### src/rtl/dr_ext.sv
// Load-data extraction/extension for the MEM stage: selects a byte or halfword lane,
// sign/zero-extends it, and flags misaligned accesses; registered copies are provided.
module dr_ext (
    input  logic        clk,
    input  logic        rst,
    input  logic [31:0] in_data,
    input  logic [1:0]  low_addr,
    input  logic        exsign,
    input  logic        isByte,
    input  logic        isHalf,
    output logic [31:0] out_data,
    output logic        misalign,
    output logic [31:0] out_data_q,
    output logic        misalign_q
);

    logic [7:0]  w_byte;
    logic [15:0] w_half;
    logic [31:0] w_data;
    logic        w_mis;
    logic [31:0] r_data;
    logic        r_mis;

    always_comb begin
        w_byte = '0;
        unique case (low_addr)
            2'd0: w_byte = in_data[7:0];
            2'd1: w_byte = in_data[15:8];
            2'd2: w_byte = in_data[23:16];
            2'd3: w_byte = in_data[31:24];
            default: w_byte = '0;
        endcase
        w_half = low_addr[1] ? in_data[31:16] : in_data[15:0];
    end

    // Byte decode has priority over halfword when both flags are set.
    always_comb begin
        w_data = in_data;
        w_mis  = 1'b0;
        if (isByte) begin
            w_data = {{24{exsign & w_byte[7]}}, w_byte};
            w_mis  = 1'b0;
        end else if (isHalf) begin
            w_data = {{16{exsign & w_half[15]}}, w_half};
            w_mis  = low_addr[0];
        end else begin
            w_data = in_data;
            w_mis  = (low_addr != 2'd0);
        end
    end

    always_ff @(posedge clk or negedge rst) begin
        if (!rst) begin
            r_data <= '0;
            r_mis  <= 1'b0;
        end else begin
            r_data <= w_data;
            r_mis  <= w_mis;
        end
    end

    assign out_data   = w_data;
    assign misalign   = w_mis;
    assign out_data_q = r_data;
    assign misalign_q = r_mis;

endmodule

### config.mk
export PLATFORM = asap7
export DESIGN_NAME = dr_ext
export DESIGN_NICKNAME = d
export VERILOG_FILES = /design/src/rtl/dr_ext.sv
export SDC_FILE = /design/constraint.sdc
export NUM_CORES = 1
export LEC_CHECK = 0
export BUFFER_PORTS_ARGS = -buffer_cell BUFx3_ASAP7_75t_R
export CAP_MARGIN = 20
export CORE_MARGIN = 0.75
export CORE_UTILIZATION = 43
export CORNER = BC
export DETAILED_ROUTE_END_ITERATION = 8
export PLACE_DENSITY = 0.82
export SLEW_MARGIN = 20
export SYNTH_ARGS = -nofsm -noshare
export SYNTH_HDL_FRONTEND = slang
export SYNTH_SLANG_ARGS = --single-unit
### constraint.sdc
# times in ps, capacitances in fF
create_clock -name clk -period 180 [get_ports clk]
set_clock_uncertainty 15 [all_clocks]
set_input_delay 36 -clock clk [delete_from_list [all_inputs] [get_ports clk]]
set_output_delay 36 -clock clk [all_outputs]
set_load 10 [all_outputs]
; ---- Word level (Yosys, flattened, before mapping)
; Cells that the tools add are included.
[word_totals]
reg_bits = 33
in_bits = 39
out_inout_bits = 66
elab_cells = 15
[classes]
n_eq_ne = 3
mux = 6
n_bitwise = 2
reduce_logical = 2
[ops]
columns = op, count
row1 = $mux 32, 2
row2 = $pmux 8 s4, 1
row3 = $mux 16, 1
row4 = $eq 2x2->1 const B, 2
row5 = $and 1x1->1, 2
row6 = $eq 2x1->1 const B, 1
row7 = $logic_not 2->1, 1
row8 = $mux 1, 2
row9 = $reduce_bool 2->1, 1

; ---- Depth between registers and ports, before layout
; Gate-level depths: netlist of run 1.
[depth]
ltp_word = 4
mapped_depth = 5
depth_no_buf = 4

; ---- Worst setup path after synthesis of run 1
; No wires, ideal clock.
[synth_path]
path_kind = input to output
from = in low_addr[1]
to = out out_data[18]
arrival_time_ps = 165.1
t_required_ps = 129.0
path_slack_ps = -36.1
stages = 5
path_buffers = 2
path_cell_list = BUFx3 AND2x2 AO32x2 BUFx6f OR3x1
[synth_between]
elab_chain_cells = 4
elab_cells_between_ends = 10
cone_classes = 3 x eq/ne / 4 x mux / 2 x bitwise / 1 x reduce/logical
[synth_lines]
columns = element, line
row1 = "start, declared", 7  ; input logic [1:0] low_addr,
row2 = "$eq 2x2->1, or another cell as far along", 26  ; unique case (low_addr)
row3 = $pmux 8 s4 / $and 1x1->1 (equally long branches), "26, 44"
row4 = $and 1x1->1 / $mux 32 (equally long branches), "41, 43"
row5 = $mux 32 (*), 40  ; if (isByte) begin
row6 = "end, declared", 11  ; output logic [31:0] out_data,
; Every way passes the cells marked *; elsewhere a longest branch is shown, timed or not.

; ---- Worst setup path in the final report of run 1
[layout_path]
from = in low_addr[0]
to = out out_data[31]
[layout_between]
elab_chain_cells = 4
elab_cells_between_ends = 7
cone_classes = 3 x eq/ne / 2 x mux / 1 x bitwise / 1 x reduce/logical
[layout_lines]
columns = element, line
row1 = "$eq 2x2->1, or another cell as far along", 26
row2 = $pmux 8 s4 (*), 26
row3 = $and 1x1->1 (*), 41  ; w_data = {{24{exsign & w_byte[7]}}, w_byte};
row4 = $mux 32 (*), 40
; Marked as above.

==> run metrics, run 1 <==
simple-gate share of the synthesized area 23.9%; number of global-route vias before repair 2,477; cell area after placement 41.0 um^2; post-route ant nets 0; area grow syn2layout 65.7%; crit path kind in2out; top_reg_cell synth DFFASRHQNx1; register area share after synthesis 46.5%; Worst Path Max Fanout 8; leakage around 27 nW; Layout fillers 316; WHS 4.51 ps; Syn Area/Cell between 0.1 and 0.15 um^2; failing checks negative setup slack; Initial Util 43.6%; first-pass GRT wire length 1160 um; Avg Vias per Cell 5.97; CTS max path bufs 2; Critical Path RT 129 ps; peak supply drop 4.35 mV; Yosys top cell area share 46.5%; crit path time final 224 ps; GRT Overall Usage 10.6%; Die Width between 9 and 10 um; Max-Cap Viols 0; post-route cell area 44.6 um^2; Worst setup EP type output pin; diode count 0; Yosys reg bits 33; fmax approximately 4500 MHz; Row Count 29; Clock Sink Count 33; synth warn 1; nets 402; # DRC 0; clock-pin slew on the worst setup and hold paths 21 ps; final WL roughly 730 um; Worst Hold Class in2reg; Fin. Hold Viols 0; slew margin rel. 75.3%; most numerous cell in the Yosys netlist AO21x1; vias 2,513; Core Area 61.7 um^2; CTS buffer count 5; dpl hpwl between 500 and 600 um; Worst Tran Pin Value between 70 and 80 ps; final worst slack -44.1 ps; Mapped Cells 208; grt total ovfl 0; CP Launch Type input pin; XOR/XNOR share of the synthesized area 0%; H-tree depth 2; PwrDens 20,600 nW/um^2; complex-gate fraction of the synthesized area 19.4%; Die Area 88.6 um^2; die height 9.41 um; Mapped Area 26.9 um^2; Setup crit start low_addr[0]; main area contributors after synthesis DFFASRHQNx1 (46%), AO21x1 (13%), AND2x2 (11%); crit path DAT 173 ps; adder-cell share of the synthesized area 0%; main combinational cell family by area after synthesis simple AND/OR/NAND/NOR gates; Root Buffer Master BUFx2; port bufs 104; Pre-Repair DR Iteration Count 3; cell taking the most area after synthesis DFFASRHQNx1; Placer Congestion 0.545; CP endpoint out_data[31]; layout cell share with drive strength beyond 1 57.6%; distinct cell type count after synthesis 19; RSZ-0062 raised after global routing true; Final Max Slew Viols 0; most common library cells after synthesis AO21x1 (41), INVx1 (37), AND2x2 (34), DFFASRHQNx1 (33), AND3x1 (17); largest net degree at the start of global routing 34; async set-or-reset flop fraction in the synthesized netlist 100%; Top-Level Pins 105; fin crit share 125%; drt initial violations 31; CTS tree done; post-DR wirelength/cell 1.73 um; status complete, but fails checks; Setup violations, final 32
==> cell families after synthesis <==
| kind of cell | after synthesis |
|---|---|
| simple gates | 73 |
| compound gates | 51 |
| buf+inv | 50 |
| flops | 33 |
| other cells | 1 |
==> metal layers <==
metal | up-vias | global-route usage (%) | wire length, um
M7 | - | 0 | 0
M5 | 0 | 4.34 | 43
M2 | 1304 | 21.5 | 229
M4 | 51 | 3.59 | 87
M3 | 197 | 22.1 | 368
M1 | 961 | - | -
M6 | 0 | 0 | 0
==> sequential cells by signal, summed over array words and instances, names as in the netlist <==
signal and count:
out_data_q 32, misalign_q 1
==> placed cells by master, fill, tap and decap left out <==
master	Yosys	layout
AO21x2	0	8
NAND2x1	3	1
BUFx3	2	78
DFFASRHQNx1	33	33
AND2x4	0	3
BUFx8	0	1
OA222x2	7	7
TIEHIx1	1	33
AO222x2	1	1
OA21x2	1	1
BUFx6f	2	30
AO32x2	1	1
NOR2x2	0	1
INVx1	37	36
AO21x1	41	33
BUFx12f	0	6
NAND2x2	0	3
NOR2x1	2	1
AND2x2	34	31
OR3x2	2	16
AND4x2	0	1
AND3x1	17	17
INVx2	1	2
BUFx2	8	8
BUFx4f	0	11
==> per-stage QoR <==
step	total power, W	TNS, ps	std cells	worst slack (ps)	util (%)
after global routing	0.000944	-1259	421	-47.6	72.3
after floorplan	0.000585	-463	240	-24.4	-
after detailed placement	0.000728	-1398	410	-51.0	66.4
final	0.000919	-1154	421	-44.1	72.3
after global placement	0.000725	-1364	410	-49.4	66.4
after CTS	0.000920	-1130	420	-43.4	72.0
==> layout make-up <==
class	instances	area (um^2)	share of cell area (%)
Clock buffer	7	0.612	1.37
Inverter	38	1.69	3.79
Multi-Input combinational cell	125	12.5	28.0
Sequential cell	33	12.5	28.0
Tap cell	58	1.69	3.79
Tie cell	33	1.44	3.23
Timing Repair Buffer	127	14.2	31.8
==> report_power, final <==
part | internal [W] | switching, W | total [W] | leakage [nW]
Combinational | 0.000205 | 0.000308 | 0.000513 | 23.1
Clock | 0.0000694 | 0.0000871 | 0.000157 | 0.413
Sequential | 0.000241 | 0.00000802 | 0.000249 | 3.74
==> critical path: stages <==
cell and delay [ps]:
BUFx12f 11, AND2x4 13, AO21x1 16, AO32x2 31
BUFx6f 17, OR3x2 27, BUFx6f 17
==> worst min path at each step <==
stage | cells past startpoint | to | startpoint
2_1_floorplan | 0 | misalign_q$_DFF_PN0_ | rst
3_3_place_gp | 1 | out_data_q[21]$_DFF_PN0_ | rst
3_5_place_dp | 1 | out_data_q[30]$_DFF_PN0_ | rst
4_1_cts | 2 | out_data_q[30]$_DFF_PN0_ | rst
5_1_grt | 3 | misalign_q$_DFF_PN0_ | isByte
6_report | 3 | misalign_q$_DFF_PN0_ | isByte
==> what timing repair did <==
item                                    4_1_cts  5_1_grt
endpoints found under the hold margin        33        3
gates cloned                                  2        0
setup buffers                                 0        0
resized for setup                            75        1
endpoints found under the setup margin       32       32
hold buffers                                  1        1
pin swaps                                    12        6
Note: power is estimated with default switching activity, not from simulation.
==> run 2, diff against run 1 <==
--- a/config.mk
+++ b/config.mk
@@ -11,7 +11,7 @@
 export CORE_UTILIZATION = 43
 export CORNER = BC
 export DETAILED_ROUTE_END_ITERATION = 8
-export PLACE_DENSITY = 0.82
+export PLACE_DENSITY = 0.87
 export SLEW_MARGIN = 20
 export SYNTH_ARGS = -nofsm -noshare
 export SYNTH_HDL_FRONTEND = slang
==> run 2 against run 1 <==
Net effect: global-route usage barely moved; routed wire length rose by 3.0%; largest power group unchanged; the run still ends with negative setup slack unresolved; total power up 7.2%; sequential share of layout area fell by 0.65 points; via count rose by 2.4%; non-clock buffer count grew 7; largest cell class unchanged; critical endpoint is now out_data[16]; critical path type unchanged; design area grew 2.4%; sequential power about the same; worst setup slack gained 0.21 ps; highest routed layer unchanged; first-iteration DRC count up 94%; clock-buffer cell count up 1.
==> run metrics, run 2 (synthesis gave the netlist of run 1 again) <==
clock-pin slew on the worst setup and hold paths 23 ps (+2 ps); crit path DAT 173 ps (about the same); Die Area 88.6 um^2 (unchanged); Row Count 29 (unchanged); RSZ-0062 raised after global routing true; vias 2,573 (+2.4%); layout cell share with drive strength beyond 1 58.9% (+1.3 points); placed insts 409 (-0.24%); Avg Vias per Cell 5.98 (+0.24%); slew margin rel. 74.4% (-0.95 points); max reg flops 32 (unchanged); die height 9.41 um (unchanged); Max-Cap Viols 0 (unchanged); Initial Util 43.6% (unchanged); Worst Hold Class in2async; diode count 0 (unchanged); PwrDens 21,600 nW/um^2 (+4.7%); commonest non-fill, non-tap cells in the layout BUFx3 (84), INVx1 (36), AO21x1 (33), DFFASRHQNx1 (33), TIEHIx1 (33); number of global-route vias before repair 2,463 (-0.57%); fmax 4470 MHz (about the same); CP Launch Type input pin; post-route ant nets 0 (unchanged); crit path time final 224 ps (-0.212 ps); Setup violations, final 32 (unchanged); Final Max Slew Viols 0 (unchanged); status complete, but fails checks; area grow syn2layout 69.7%; CTS buffer count 5 (unchanged); Worst Tran Pin Value 82.1 ps (+3.03 ps); peak supply drop 5.92 mV (+36%); failing checks negative setup slack; Final Non-Filler Cells 430 (+2.1%); final worst slack -43.9 ps (+0.212 ps); grt total ovfl 0 (unchanged); crit path kind in2out; final WL 750 um (+3.0%); GRT Overall Usage 10.5% (-0.031 points); Placer Congestion 0.547 (+0.33%); Top-Level Pins 105 (unchanged); # DRC 0 (unchanged); CTS max path bufs 2 (unchanged); commonest non-fill, non-tap cell in the layout BUFx3; fin crit share 124% (about the same); port bufs 104 (unchanged); Die Width 9.41 um (unchanged); drt initial violations 60 (+94%); post-route cell area 45.7 um^2 (+2.4%); first-pass GRT wire length 1170 um (+0.26%); Fin. Hold Viols 0 (unchanged); dpl hpwl 571 um (-1.2%); leakage 28.2 nW (+3.8%); Pre-Repair DR Iteration Count 3 (unchanged); Worst setup EP type output pin; Worst Path Max Fanout 8 (unchanged); post-DR wirelength/cell 1.74 um (+0.87%); Clock Sink Count 33 (unchanged); Root Buffer Master BUFx2; pre-CTS setup slack -48.1 ps (+2.91 ps); Core Area 61.7 um^2 (unchanged); CTS tree done; largest net degree at the start of global routing 34 (unchanged); nets 410 (+2.0%); Critical Path RT 129 ps (about the same); H-tree depth 2 (unchanged); cell area after placement 40.7 um^2 (-0.78%)
[run 2: changes by cell type in the layout (fill, tap and decap cells not counted), sizes merged]
cell / delta
AND4: +1
BUF: +8
[run 2: per-stage QoR]
step / setup TNS, ps / hold slack [ps] / total power [W] / util (%)
after global routing: -1213 / 7.94 / 0.00101 / 74.0
after floorplan: -463 / 4.10 / 0.000585 / -
after global placement: -1312 / 31.0 / 0.000721 / 65.9
after detailed placement: -1341 / 31.8 / 0.000725 / 65.9
after CTS: -1112 / 1.52 / 0.000981 / 73.2
final: -1151 / 7.82 / 0.000985 / 74.0
[run 2: critical path, cell delays in order]
cell,delay [ps]
BUFx12f,10
AND2x4,12
AO21x1,16
AO32x2,32
BUFx6f,18
OR3x2,27
BUFx6f,17
[run 2: repair_timing]
item,CTS,global route
setup endpoints to repair,33,33
resized for setup,77,8
pin swaps,11,8
hold endpoints to repair,33,7
hold buffers,1,1
setup buffers,6,1
cloned,3,1
[run 2: where the power goes]
part	switching [W]	leakage [nW]	internal, W
clock network	0.0000913	0.750	0.000124
logic	0.000311	23.7	0.000209
registers	0.00000799	3.74	0.000241
[run 2: worst max-delay path by stage]
stage | to | slack, ps | startpoint
2_1_floorplan | out_data[28] | -24 | in_data[15]
5_1_grt | out_data[16] | -45 | low_addr[0]
3_5_place_dp | out_data[19] | -48 | low_addr[0]
4_1_cts | out_data[16] | -42 | low_addr[0]
6_report | out_data[16] | -44 | low_addr[0]
3_3_place_gp | out_data[28] | -47 | low_addr[0]
[run 2: final cells by class]
class                           instances  area [um^2]
Sequential cell                        33         12.5
Timing Repair Buffer                  134         14.7
Inverter                               38         1.72
Fill cell                             326         16.0
Tap cell                               58         1.69
Clock buffer                            8        0.948
Tie cell                               33         1.44
Multi-Input combinational cell        126         12.7
[run 2: routing by layer]
metal	vias to the layer above	wire length [um]	global-route usage, %
M5	0	49	4.39
M6	0	0	0
M2	1320	235	21.2
M4	59	94	3.45
M1	981	-	-
M3	213	371	22.3
M7	-	0	0
